==> src/rtl/image_ring_writer_if.sv <==
// Pixel-stream, slot-control and BRAM-write bundle of the image ring writer.
// The master side is the producer/consumer and the slave side is the writer.
interface image_ring_writer_if #(
  parameter int PIXEL_SIZE     = 8,
  parameter int ADDR_WIDTH     = 11,
  parameter int DATA_WIDTH     = 8,
  parameter int PIXEL_PER_WORD = 1
);
  logic [PIXEL_SIZE-1:0]     pixel;
  logic                      pixel_valid;
  logic                      pixel_ready;
  logic                      flush;
  logic                      slot_release;
  logic [ADDR_WIDTH-1:0]     bram_addr;
  logic [DATA_WIDTH-1:0]     bram_data;
  logic [PIXEL_PER_WORD-1:0] w_enable;
  logic                      image_done;
  logic [2:0]                done_slot;
  logic [3:0]                slots_used;

  modport master (
    output pixel, pixel_valid, flush, slot_release,
    input  pixel_ready, bram_addr, bram_data, w_enable, image_done, done_slot, slots_used
  );

  modport slave (
    input  pixel, pixel_valid, flush, slot_release,
    output pixel_ready, bram_addr, bram_data, w_enable, image_done, done_slot, slots_used
  );
endinterface

==> src/rtl/image_ring_writer.sv <==
// Packs incoming pixels into BRAM words and writes whole images into a ring
// of image slots. Slots are freed by the consumer; the producer is stalled
// while every slot is occupied.
module image_ring_writer #(
  parameter int                    DATA_WIDTH     = 8,
  parameter int                    ADDR_WIDTH     = 11,
  parameter logic [ADDR_WIDTH-1:0] BASE_ADDR      = '0,
  parameter int                    PIXEL_SIZE     = 8,
  parameter int                    PIXEL_PER_WORD = 1,
  parameter int                    IMAGE_PIXELS   = 784,
  parameter int                    NUM_SLOTS      = 2
) (
  input  logic                clk,
  input  logic                reset_n,
  image_ring_writer_if.slave  bus
);
  localparam int WORDS_PER_IMAGE = (IMAGE_PIXELS + PIXEL_PER_WORD - 1) / PIXEL_PER_WORD;
  localparam int PCW = ($clog2(IMAGE_PIXELS) > 10) ? $clog2(IMAGE_PIXELS) : 10;
  localparam int LW  = (PIXEL_PER_WORD > 1) ? $clog2(PIXEL_PER_WORD) : 1;
  localparam logic [PCW-1:0]        LAST_PIXEL  = PCW'(IMAGE_PIXELS - 1);
  localparam logic [LW-1:0]         LAST_LANE   = LW'(PIXEL_PER_WORD - 1);
  localparam logic [2:0]            LAST_SLOT   = 3'(NUM_SLOTS - 1);
  localparam logic [3:0]            SLOTS_FULL  = 4'(NUM_SLOTS);
  localparam logic [ADDR_WIDTH-1:0] SLOT_STRIDE = ADDR_WIDTH'(WORDS_PER_IMAGE);

  typedef enum logic [1:0] {IDLE, FILL, FULL} state_t;

  state_t                    state_reg, state_next;
  logic [PCW-1:0]            pix_cnt_reg;
  logic [LW-1:0]             lane_cnt_reg;
  logic [2:0]                slot_reg;
  logic [ADDR_WIDTH-1:0]     slot_base_reg;
  logic [ADDR_WIDTH-1:0]     word_addr_reg;
  logic [DATA_WIDTH-1:0]     acc_reg;
  logic [3:0]                slots_used_reg, slots_used_next;
  logic [ADDR_WIDTH-1:0]     bram_addr_reg;
  logic [DATA_WIDTH-1:0]     bram_data_reg;
  logic [PIXEL_PER_WORD-1:0] w_enable_reg;
  logic                      image_done_reg;
  logic [2:0]                done_slot_reg;

  logic                      xfer, last_pixel, word_write, slot_inc, slot_dec;
  logic [DATA_WIDTH-1:0]     word_data;
  logic [PIXEL_PER_WORD-1:0] lane_mask;

  // A flush wins over a simultaneous handshake, so the pixel is dropped.
  assign xfer       = bus.pixel_valid && bus.pixel_ready && !bus.flush;
  assign last_pixel = (pix_cnt_reg == LAST_PIXEL);
  assign word_write = xfer && ((lane_cnt_reg == LAST_LANE) || last_pixel);
  assign slot_inc   = xfer && last_pixel;
  assign slot_dec   = bus.slot_release && (slots_used_reg != 4'd0);

  // Current pixel goes into its lane; lanes above it stay 0 because the
  // accumulator is cleared after every word and on flush.
  generate
    for (genvar gi = 0; gi < PIXEL_PER_WORD; gi++) begin : g_lane
      assign word_data[gi*PIXEL_SIZE +: PIXEL_SIZE] =
        (lane_cnt_reg == LW'(gi)) ? bus.pixel : acc_reg[gi*PIXEL_SIZE +: PIXEL_SIZE];
      assign lane_mask[gi] = (LW'(gi) <= lane_cnt_reg);
    end
  endgenerate

  // Occupied-slot count: completion and release in the same cycle cancel.
  always_comb begin
    slots_used_next = slots_used_reg;
    if (slot_inc && !slot_dec) begin
      slots_used_next = slots_used_reg + 4'd1;
    end else if (!slot_inc && slot_dec) begin
      slots_used_next = slots_used_reg - 4'd1;
    end
  end

  // Next state follows the slot count it will see in the coming cycle.
  always_comb begin
    state_next = state_reg;
    case (state_reg)
      IDLE:    state_next = FILL;
      FILL:    if (slots_used_next == SLOTS_FULL) state_next = FULL;
      FULL:    if (slots_used_next != SLOTS_FULL) state_next = FILL;
      default: state_next = IDLE;
    endcase
  end

  // State and slot-count registers.
  always_ff @(posedge clk or negedge reset_n) begin
    if (!reset_n) begin
      state_reg      <= IDLE;
      slots_used_reg <= 4'd0;
    end else begin
      state_reg      <= state_next;
      slots_used_reg <= slots_used_next;
    end
  end

  // Pixel packing, address generation and the registered BRAM write port.
  always_ff @(posedge clk or negedge reset_n) begin
    if (!reset_n) begin
      pix_cnt_reg    <= '0;
      lane_cnt_reg   <= '0;
      slot_reg       <= 3'd0;
      slot_base_reg  <= BASE_ADDR;
      word_addr_reg  <= BASE_ADDR;
      acc_reg        <= '0;
      bram_addr_reg  <= BASE_ADDR;
      bram_data_reg  <= '0;
      w_enable_reg   <= '0;
      image_done_reg <= 1'b0;
      done_slot_reg  <= 3'd0;
    end else begin
      w_enable_reg   <= '0;
      image_done_reg <= 1'b0;
      if (bus.flush) begin
        pix_cnt_reg   <= '0;
        lane_cnt_reg  <= '0;
        acc_reg       <= '0;
        word_addr_reg <= slot_base_reg;
      end else if (xfer) begin
        pix_cnt_reg <= last_pixel ? '0 : pix_cnt_reg + PCW'(1);
        if (word_write) begin
          lane_cnt_reg  <= '0;
          acc_reg       <= '0;
          bram_addr_reg <= word_addr_reg;
          bram_data_reg <= word_data;
          w_enable_reg  <= lane_mask;
          word_addr_reg <= word_addr_reg + ADDR_WIDTH'(1);
        end else begin
          lane_cnt_reg <= lane_cnt_reg + LW'(1);
          acc_reg      <= word_data;
        end
        // Image complete: report it and move to word 0 of the next slot.
        if (last_pixel) begin
          image_done_reg <= 1'b1;
          done_slot_reg  <= slot_reg;
          if (slot_reg == LAST_SLOT) begin
            slot_reg      <= 3'd0;
            slot_base_reg <= BASE_ADDR;
            word_addr_reg <= BASE_ADDR;
          end else begin
            slot_reg      <= slot_reg + 3'd1;
            slot_base_reg <= slot_base_reg + SLOT_STRIDE;
            word_addr_reg <= slot_base_reg + SLOT_STRIDE;
          end
        end
      end
    end
  end

  assign bus.pixel_ready = (state_reg == FILL);
  assign bus.bram_addr   = bram_addr_reg;
  assign bus.bram_data   = bram_data_reg;
  assign bus.w_enable    = w_enable_reg;
  assign bus.image_done  = image_done_reg;
  assign bus.done_slot   = done_slot_reg;
  assign bus.slots_used  = slots_used_reg;
endmodule

==> src/flat_wrapper.sv <==
// flat-port wrapper written by rule: the top's interface ports become plain ports
module image_ring_writer_flat 
#(
  parameter int                    DATA_WIDTH     = 8,
  parameter int                    ADDR_WIDTH     = 11,
  parameter logic [ADDR_WIDTH-1:0] BASE_ADDR      = '0,
  parameter int                    PIXEL_SIZE     = 8,
  parameter int                    PIXEL_PER_WORD = 1,
  parameter int                    IMAGE_PIXELS   = 784,
  parameter int                    NUM_SLOTS      = 2
)
  (clk, reset_n, bus_pixel, bus_pixel_valid, bus_flush, bus_slot_release, bus_pixel_ready, bus_bram_addr, bus_bram_data, bus_w_enable, bus_image_done, bus_done_slot, bus_slots_used);
  image_ring_writer_if #(.PIXEL_SIZE(PIXEL_SIZE), .ADDR_WIDTH(ADDR_WIDTH), .DATA_WIDTH(DATA_WIDTH), .PIXEL_PER_WORD(PIXEL_PER_WORD)) bus_i ();
  input  logic clk;
  input  logic reset_n;
  input wire logic [$bits(bus_i.pixel)-1:0] bus_pixel;
  input wire logic [$bits(bus_i.pixel_valid)-1:0] bus_pixel_valid;
  input wire logic [$bits(bus_i.flush)-1:0] bus_flush;
  input wire logic [$bits(bus_i.slot_release)-1:0] bus_slot_release;
  output wire logic [$bits(bus_i.pixel_ready)-1:0] bus_pixel_ready;
  output wire logic [$bits(bus_i.bram_addr)-1:0] bus_bram_addr;
  output wire logic [$bits(bus_i.bram_data)-1:0] bus_bram_data;
  output wire logic [$bits(bus_i.w_enable)-1:0] bus_w_enable;
  output wire logic [$bits(bus_i.image_done)-1:0] bus_image_done;
  output wire logic [$bits(bus_i.done_slot)-1:0] bus_done_slot;
  output wire logic [$bits(bus_i.slots_used)-1:0] bus_slots_used;
  assign bus_i.pixel = bus_pixel;
  assign bus_i.pixel_valid = bus_pixel_valid;
  assign bus_i.flush = bus_flush;
  assign bus_i.slot_release = bus_slot_release;
  assign bus_pixel_ready = bus_i.pixel_ready;
  assign bus_bram_addr = bus_i.bram_addr;
  assign bus_bram_data = bus_i.bram_data;
  assign bus_w_enable = bus_i.w_enable;
  assign bus_image_done = bus_i.image_done;
  assign bus_done_slot = bus_i.done_slot;
  assign bus_slots_used = bus_i.slots_used;
  image_ring_writer #(.DATA_WIDTH(DATA_WIDTH), .ADDR_WIDTH(ADDR_WIDTH), .BASE_ADDR(BASE_ADDR), .PIXEL_SIZE(PIXEL_SIZE), .PIXEL_PER_WORD(PIXEL_PER_WORD), .IMAGE_PIXELS(IMAGE_PIXELS), .NUM_SLOTS(NUM_SLOTS)) u_core (.clk(clk), .reset_n(reset_n), .bus(bus_i));
endmodule
==> config.mk <==
export PLATFORM = asap7
export DESIGN_NAME = image_ring_writer_flat
export DESIGN_NICKNAME = d
export VERILOG_FILES = /design/src/rtl/image_ring_writer_if.sv /design/src/rtl/image_ring_writer.sv /design/src/flat_wrapper.sv
export SDC_FILE = /design/constraint.sdc
export NUM_CORES = 1
export LEC_CHECK = 0
export BUFFER_PORTS_ARGS = -buffer_cell BUFx2_ASAP7_75t_R
export CORE_AREA = 1 1 15.1 11.8
export CORNER = BC
export DETAILED_ROUTE_END_ITERATION = 10
export DIE_AREA = 0 0 16.1 12.8
export PLACE_DENSITY = 0.68
export SLEW_MARGIN = 10
export SYNTH_ARGS = -nofsm -noshare
export SYNTH_HDL_FRONTEND = slang
export SYNTH_SLANG_ARGS = --single-unit
==> constraint.sdc <==
# times in ps, capacitances in fF
create_clock -name clk -period 295 [get_ports clk]
set_input_delay 59 -clock clk [delete_from_list [all_inputs] [get_ports clk]]
set_output_delay 59 -clock clk [all_outputs]
set_load 1 [all_outputs]
# Word level (Yosys, flattened, before mapping)
# Index checks and enable logic that the tools add are counted.
# totals
in_bits	13
register_bits	74
# classes
bitwise_logic	2
eq_ne	8
addsub	7
reduce_logical	19
n_mux	27
# ops
op	count
11-bit 2-to-1 mux	5
8-bit 2-to-1 mux	4
10-bit 2-to-1 mux	3
11-bit by 1-bit adder with 11-bit output, second input constant	1
11-bit by 10-bit adder with 11-bit output, second input constant	1
10-bit by 1-bit adder with 10-bit output, second input constant	1
10-bit == test, second input constant	1
1-bit 2-to-1 mux	9
4-bit 2-to-1 mux	2
1-bit logical AND	7
2-bit one-hot mux with 3 select lines	1
3-bit AND reduction	2
4-bit by 1-bit adder with 4-bit output, second input constant	1
4-bit by 2-bit == test with 1-bit output, second input constant	1
2-bit 2-to-1 mux	2
4-bit by 2-bit != test with 1-bit output, second input constant	1
2-bit AND reduction	2
4-bit nonzero test	1
4-bit by 1-bit subtractor with 4-bit output, second input constant	1
3-bit by 1-bit adder with 3-bit output, second input constant	1
3-bit by 1-bit == test with 1-bit output, second input constant	1
1-bit zero test	3
3-bit 2-to-1 mux	1
3-bit nonzero test	1
9 further kinds	10

# Logic depth before layout (Yosys ltp)
# Gate-level depths: netlist of run 1.
# logic_depth
depth_word	11
ltp_mapped	10
mapped_depth_nobuf	8

# Worst setup path after synthesis of run 1
# OpenSTA, ideal clock, no wires.
# synth_path
path_type	input port to flip-flop
startpoint	input bus_flush
endpoint	register u_core.bram_data_reg[1], in the netlist u_core.bus.bram_data[1]
slack_ps	41.8
required_ps	279.8
path_stages	10
t_arrival_ps	238.0
path_cell_list	BUFx3 -> OR2x6 -> NOR3x2 -> NAND2x2 -> INVx4 -> AOI21x1 -> INVx2 -> BUFx6f -> OA211x2 -> AOI21x1
# synth_between
elab_chain_cells	4
# synth_rtl
item	line	text
from (decl)	flat_wrapper.sv:18	input wire logic [$bits(bus_i.flush)-1:0] bus_flush;
1-bit zero test	image_ring_writer.sv:47	assign xfer = bus.pixel_valid && bus.pixel_ready && !bus.flush;
1-bit logical AND	image_ring_writer.sv:47	
1-bit logical AND	image_ring_writer.sv:49	assign word_write = xfer && ((lane_cnt_reg == LAST_LANE) || last_pixel);
3-bit AND reduction (no line) *	-	
to (signal assigned)	image_ring_writer.sv:123	bram_data_reg <= word_data;
to (decl)	image_ring_writer.sv:37	logic [DATA_WIDTH-1:0] bram_data_reg;
# Mark *: on every way between the ends. The rest lies on a longest branch, timed or not.
# A chain may end at the register's enable or synchronous reset.

# Worst setup path after layout of run 1
# layout_path
startpoint	register u_core.state_reg[1]
endpoint	register u_core.bram_data_reg[0], in the netlist u_core.bus.bram_data[0]
# layout_between
elab_chain_cells	5
# layout_rtl
item	line	text
from (decl)	image_ring_writer.sv:28	state_t state_reg, state_next;
from (signal assigned)	image_ring_writer.sv:90	state_reg <= state_next;
2-bit by 1-bit == test with 1-bit output *	image_ring_writer.sv:148	assign bus.pixel_ready = (state_reg == FILL);
1-bit logical AND * (2 in series)	image_ring_writer.sv:47	
1-bit logical AND	image_ring_writer.sv:49	
3-bit AND reduction (no line) *	-	
# Marks and branches as above.

==> results.txt, run 1 <==
The endpoint identified for the worst register-to-register timing path is u_core.bus.bram_data[0]. Of the total synthesized cell area, the portion taken by full adders, half adders and majority gates is 0. After synthesis, the largest family of logic cells by area is simple AND/OR/NAND/NOR gates.

After synthesis, the share of flip-flops with an asynchronous set or reset is 1.00. The worst setup slack for register-to-register paths came out at 27 ps. The stage delay of the slowest cell on the critical path came out at 58 ps. The classification of the worst-slack hold path is in2async.

The post-detailed-route via-to-cell ratio is 6.69. The slowest stage of the critical path belongs to the cell DFFASRHQNx1_ASAP7_75t_R. The fraction of final layout cells sized beyond drive strength 1 is 0.271.

Once detail routing completed, the nets flagged for antenna violations numbered 0. The top cell types in the final layout, fill and taps aside, are 74 x DFFASRHQNx1_ASAP7_75t_R, 74 x TIEHIx1_ASAP7_75t_R, 47 x INVx1_ASAP7_75t_R. The synthesis-to-finish area growth came out at 15.5%. The maximum fanout count along the critical path is 21.

The ratio of final minimum period to clock period is 0.910. The largest total area in the synthesized netlist belongs to DFFASRHQNx1_ASAP7_75t_R. In this run the critical register-to-register path is launched from u_core.state_reg[1].

The routed length on M2 came out at 427 microns. The worst path buffer plus inverter count is 2. The post-CTS clock slew at the launch and capture registers of the worst setup and hold paths came out at 19 ps. Between clock sinks in the finished design, the worst skew comes to 3.41 ps. The number of unique standard cell types used by synthesis came out at 37. The initial standard-cell utilization of the core came out at 0.396. The count of standard-cell rows is 39. For the pin with the worst max-slew slack, the measured transition is 143 ps. The mean routed wirelength per cell is 1.76 microns. Setup repair after global routing left no endpoint under its margin. The placed wire-length estimate is 754 microns. The max capacitance violation total is 0. The number of hold-repair buffers added at the cts stage came out at 0.

The shortest clock period the worst path allows after layout came out at 268 ps. The number of instances in the synthesized netlist is 397. The post-synthesis xor/xnor area fraction came out at 0.0438. The run finished with clean final reports. From left edge to right edge, the die measures 16.1 microns. The logic depth of the worst register-to-register path came out at 8. The number of buffers inserted to repair setup after CTS came out at 0. The maximum buffer depth of the clock tree came out at 2.

The aggregate global routing overflow came out at 0. The final setup TNS is 0 ps. The number of nets in the layout is 520. The count of port buffers added during placement is 41. Walking the worst path, the cells encountered are NAND2x2 > NOR3x2 > NAND2x2 > INVx4 > AOI21x1 > INVx2 > OA211x2 > AOI21x1. The first global-routing pass estimated 1.70 mm of wire. The flip-flop and latch count after synthesis is 74.

The final wirelength came out at 1.04 mm. The static power due to leakage came out at 0.0340 uW. The sum of M3 wire segment lengths after detailed routing came out at 493 microns. Sorting the synthesized cells by area gives the leading types as DFFASRHQNx1_ASAP7_75t_R 48%, NAND2x1_ASAP7_75t_R 6.0%, NOR2x1_ASAP7_75t_R 4.6%. The detailed-route DRC error count is 0. TritonCTS built the clock tree. The post-synthesis simple-gate area fraction is 0.219. The master cell of the clock root buffer is BUFx4_ASAP7_75t_R. The total global routing track utilization came out at 0.0628. The source-to-sink clock delay at the later pin of the worst-skew pair is 48 ps. The fraction of synthesized cell area taken by the top area cell type is 0.479. The power per unit of standard cell area is 17800 mW/mm^2. The detailed-routed wire length on M4 is 87 microns. After filler insertion, the fill cell instance count of the layout stands at 736. The routed layout has 3949 vias. The pre-CTS setup slack is 22.9 ps.

The max-slew violation count came out at 0. After clock tree synthesis, the repair step resized 0 gates. Of the synthesized area, sequential elements account for 0.479. The clock net in this run drives a total of 74 sinks. For this run, the number of Yosys warnings is 1. The die footprint came out at 206 sq um. The maximum number of pins on one net before global-route repair came out at 75. The number of iterations in the first detailed-routing pass is 3. The top-level I/O count is 42.

The storage element area came out at 28.1 sq um. The standard cell core area is 148 sq um. The maximum vdd ir drop is 3.98 mV. The final non-filler cell total is 590. The synthesized area is 58.5 sq um.

Grouping stages by cell kind, the critical path spends the most delay in simple AND/OR/NAND/NOR gates. The number of global-route vias before repair is 3583. Based on the critical path, the design can be clocked at up to 3730 MHz. The total instance count after detailed placement came out at 574. Once layout is complete, the utilization of the core stands at 0.457. The number of clock buffers inserted by TritonCTS came out at 9. The worst path meets setup with 26.7 ps of slack. The die extent in y came out at 12.8 microns. The data arrival time of the critical path came out at 303 ps. The number of hold violations in the final report is 0. The number of DRC violations after detailed-routing iteration 0 came out at 101. The multi-input combinational cells in the finished layout cover a total of 26.4 sq um. Headroom to the max-slew limit came out at 0.552. The final count of negative-setup-slack endpoints came out at 0. STA classifies the critical path endpoint as a flip-flop. The compound-gate portion of the synthesized area came out at 0.188. The worst path required time came out at 329 ps.

The congestion estimate from routability-driven global placement came to 0.566. The antenna diode count came out at 0. The critical path is of the reg2reg type.

Among all flip-flop cells after synthesis, the most frequent one is DFFASRHQNx1_ASAP7_75t_R. The synthesized area divided by synthesized cell count came out at 0.147 sq um. The startpoint kind of the worst setup timing path is a flip-flop. The clock tree synthesis step divided the H-tree into 3 levels.
metal layers:
layer | global-route usage | share of wire | vias to the layer above
M1 | - | - | 1472
M2 | 0.151 | 0.41 | 2242
M3 | 0.117 | 0.47 | 199
M4 | 0.0233 | 0.084 | 36
M5 | 0.0185 | 0.029 | 0
M6 | 0 | 0 | 0
M7 | 0 | 0 | -
cell type report:
type / count / share of cell area
clock inverters: 5 / 0.00625
flip-flops and latches: 74 / 0.415
repair buffers: 49 / 0.0554
clock buffers: 11 / 0.0196
multi-input cells: 250 / 0.390
inverters: 49 / 0.0326
tie cells: 74 / 0.0479
well taps: 78 / 0.0336
report_power, final:
group          internal [uW]  total, uW  switching, uW
sequential               427        513           86.7
clock                    121        262            141
combinational            227        430            204
total                    774       1210            431
how the worst max path moves through the flow:
stage                              startpoint                 endpoint  slack [ps]  cells past startpoint
after floorplan                     bus_flush  u_core.bus.bram_data[1]          42                     10
after global routing      u_core.state_reg[1]  u_core.bus.bram_data[0]          12                      8
final                     u_core.state_reg[1]  u_core.bus.bram_data[0]          27                      8
after global placement        bus_pixel_valid  u_core.bus.bram_data[0]          28                      9
after CTS                 u_core.state_reg[1]  u_core.bus.bram_data[0]          27                      8
after detailed placement      bus_pixel_valid  u_core.bus.bram_data[0]          23                      9
kinds of logic after synthesis:
group	Yosys count
buffers and inverters	72
and+or+nand+nor	137
other	1
AOI/OAI and AO/OA	97
xor gates and xnor gates	16
DFF	74
Yosys cell counts, drive strengths merged (2+ instances only):
cell	number
AND2	10
AND3	7
AND4	5
AO21	16
AO22	3
AO221	2
AO32	3
AOI21	17
BUF	23
DFFASRHQN	74
INV	49
NAND2	42
NOR2	31
OA21	23
OA211	13
OAI21	12
OAI22	5
OR2	6
OR3	19
OR4	11
OR5	4
XNOR2	9
XOR2	7
per-stage QoR:
step	instance area [sq um]	power, uW	hold WS [ps]
6_report	67.6	1210	24.5
5_1_grt	67.6	1250	27.6
4_1_cts	67.6	1210	31.1
3_5_place_dp	65.9	955	39.0
3_3_place_gp	65.9	949	39.3
2_1_floorplan	61.7	856	37.8
worst reg2reg max path: cells and delay by family, from the launching register on:
kind,cells,stage delay [ps]
AOI/OAI and AO/OA,3,78
and+or+nand+nor,3,75
DFF,1,58
buffers and inverters,2,43
(Power assumes the default switching activity.)
==> run 2, diff against run 1 <==
--- a/config.mk
+++ b/config.mk
@@ -10,7 +10,7 @@
 export CORNER = BC
 export DETAILED_ROUTE_END_ITERATION = 10
 export DIE_AREA = 0 0 16.1 12.8
-export PLACE_DENSITY = 0.68
+export PLACE_DENSITY = 0.66
 export SLEW_MARGIN = 10
 export SYNTH_ARGS = -nofsm -noshare
 export SYNTH_HDL_FRONTEND = slang
==> constraint.sdc (replaced) <==
# times in ps, capacitances in fF
create_clock -name clk -period 280 [get_ports clk]
set_input_delay 56 -clock clk [delete_from_list [all_inputs] [get_ports clk]]
set_output_delay 56 -clock clk [all_outputs]
set_load 1 [all_outputs]
==> run 2 against run 1 <==
Against the previous run: global-route usage up 0.059 points; routed wire length rose by 1.3%; clock power grew 2%; count of clock-buffer cells in the layout is 3 higher; sequential share of layout area fell by 0.11 points; die area did not move; utilization is 0.12 points higher; highest routed layer unchanged.
==> results.txt, run 2 (synthesis results as in run 1) <==
The run finished with clean final reports. The max-slew violation count is 0. The mean routed wirelength per cell came out at 1.78 microns. The worst setup path is launched from a flip-flop. The number of global-route vias before repair is 3678. TritonCTS built the clock tree. The first global-routing pass estimated 1.72 mm of wire. Summed over all layers, the routed wires come to 1.05 mm. The number of clock buffers inserted by TritonCTS is 9. After clock tree synthesis, the clock-pin slew on the worst setup and hold paths is 18 ps.

In the final layout, the share of cells above drive strength 1 is 0.276. The min-delay analysis places its worst path in the category in2async. Dividing the detail-routed via count by the number of cells gives 6.70.

The final core area utilization came out at 0.459. The logic depth of the worst register-to-register path is 8. The region available for standard cell placement spans 148 sq um. The maximum buffer depth of the clock tree is 2. Counting the fill cells in the layout gives 777. The worst setup path is captured at a flip-flop. The sum of M3 wire segment lengths after detailed routing is 509 microns. Dividing the final minimum period by the clock period gives 0.953. The worst register-to-register path ends at u_core.bus.bram_data[2].

The maximum fanout count along the critical path is 21. The die is 16.1 microns wide. The count of standard-cell rows came out at 39. The library cells used most frequently in the layout, excluding fill and tap cells, are 74 x DFFASRHQNx1_ASAP7_75t_R, 74 x TIEHIx1_ASAP7_75t_R, 47 x INVx1_ASAP7_75t_R. After detailed routing, the number of remaining DRC violations is 0.

The master cell of the clock root buffer is BUFx4_ASAP7_75t_R. The most numerous cell type found on the critical path is AOI21x1_ASAP7_75t_R. Summed over all nets, the half-perimeter wirelength after detailed placement is 759 microns. The critical path is of the reg2reg type. The detailed-routed wire length on M4 is 89 microns.

The slew of the pin with the lowest slew margin came out at 88.6 ps. The tightest hold margin came out at 17.4 ps. Setup violations remaining at the end of the flow were counted as 0. The post-route antenna net violation count came out at 0.

Setup total negative slack on the finished layout was measured at 0 ps. The number of buffers and inverters on the critical path is 2. The die extent in y came out at 12.8 microns. The data arrival time of the critical path is 299 ps.

Compared with the post-synthesis result, the final layout area differs by 15.8%. The worst slew slack as a fraction of its limit is 0.723. On the critical path, the stage with the largest delay is an instance of DFFASRHQNx1_ASAP7_75t_R.

The number of iterations in the first detailed-routing pass came out at 4. Counting buffers and inverters, the worst setup path is 8 cells deep. Pin placement for this block handled 42 I/O pins.

The worst path required time came out at 312 ps. In this run the worst setup path terminates at u_core.bus.bram_data[2]. The antenna diode count came out at 0.

The worst register-to-register path begins at u_core.pix_cnt_reg[5]. On the worst path, the slowest cell contributes a delay of 59 ps. The initial standard-cell utilization of the core came out at 0.396. The number of hold violations in the final report came out at 0.

For this run, the post-layout net count is 523. The setup check on the worst reg-to-reg path leaves a slack of 13 ps. The die footprint is 206 sq um. The routed length on M2 came out at 416 microns.

The depth of the CTS H-tree is 3. Traced cell by cell, the critical path runs through AND4x1 > AND2x4 > NAND2x2 > INVx4 > AOI21x1 > INVx2 > OA211x2 > AOI21x1. The via total after detailed routing came out at 3968. The aggregate global routing overflow is 0.

The shortest clock period the worst path allows after layout came out at 267 ps. The TritonCTS sink count came out at 74. Setup repair after global routing left no endpoint under its margin. Timing would allow up to 3750 MHz. Routability-driven placement finished with a final weighted congestion of 0.552. The static power due to leakage came out at 0.0343 uW. The setup clock skew after layout came out at 3.75 ps.

The later pin in the worst-skew pair is clocked with a latency of 47 ps. The count of port buffers added during placement came out at 41. The total global routing track utilization came out at 0.0634. The cell family contributing the most delay on the critical path is compound AO/OA/AOI/OAI gates. After the first detailed-routing iteration, the DRC count stood at 72. Entering global routing, the biggest net connects 51 pins. The launch point of the critical path is u_core.pix_cnt_reg[5]. In this run the power density over the cells is 18600 mW/mm^2. The max capacitance violation total came out at 0. The maximum vdd ir drop is 4.58 mV.
[run 2: layout make-up]
type,instances,area (sq um),area share
tie,74,3.24,0.0477
sequential,74,28.1,0.414
tap,78,2.27,0.0335
inverter,49,2.20,0.0325
clock inverter,1,0.102,0.00151
clock buffer,14,1.55,0.0228
multi-input combinational,250,26.4,0.389
timing repair buffer,52,4.01,0.0591
[run 2: metal layers]
| metal | vias to the layer above | share of wire | GRT usage |
|---|---|---|---|
| M6 | 0 | 0 | 0 |
| M2 | 2221 | 0.40 | 0.151 |
| M5 | 0 | 0.034 | 0.0187 |
| M3 | 228 | 0.48 | 0.122 |
| M1 | 1477 | - | - |
| M4 | 42 | 0.085 | 0.0199 |
| M7 | - | 0 | 0 |
[run 2: power by group]
group | switching (uW) | total, uW | internal, uW
clock | 133 | 266 | 133
sequential | 89.6 | 539 | 450
combinational | 215 | 456 | 241
[run 2: stage by stage]
step / std cells / area (sq um) / worst slack [ps] / total power (uW)
finish: 592 / 67.8 / 13.2 / 1260
global route: 592 / 67.8 / 3.09 / 1310
CTS: 591 / 67.7 / 8.99 / 1270
detailed placement: 576 / 66.1 / 8.80 / 1000
global placement: 576 / 66.1 / 15.0 / 999
floorplan: 470 / 61.7 / 29.8 / 901
[run 2: worst reg2reg max path, stage by stage (launching register included)]
cell	delay [ps]
DFFASRHQNx1_ASAP7_75t_R	59
AND4x1_ASAP7_75t_R	26
AND2x4_ASAP7_75t_R	21
NAND2x2_ASAP7_75t_R	24
INVx4_ASAP7_75t_R	21
AOI21x1_ASAP7_75t_R	19
INVx2_ASAP7_75t_R	25
OA211x2_ASAP7_75t_R	49
AOI21x1_ASAP7_75t_R	10
[run 2: how the worst min path moves through the flow]
stage / from / endpoint / slack (ps) / cells past startpoint
after global placement: u_core.bus.bram_data[4] / u_core.bus.bram_data[4] / 39 / 1
final: reset_n / u_core.bus.bram_data[4] / 17 / 1
after CTS: reset_n / u_core.bus.bram_data[4] / 20 / 1
after detailed placement: u_core.acc_reg[5] / u_core.acc_reg[5] / 39 / 1
after global routing: reset_n / u_core.bus.bram_data[4] / 20 / 1
after floorplan: u_core.acc_reg[4] / u_core.acc_reg[4] / 38 / 1
[run 2: what timing repair did]
item	4_1_cts	5_1_grt
hold buffers	0	0
setup buffers	0	1
endpoints found under the setup margin	0	8
gates resized for setup	0	1
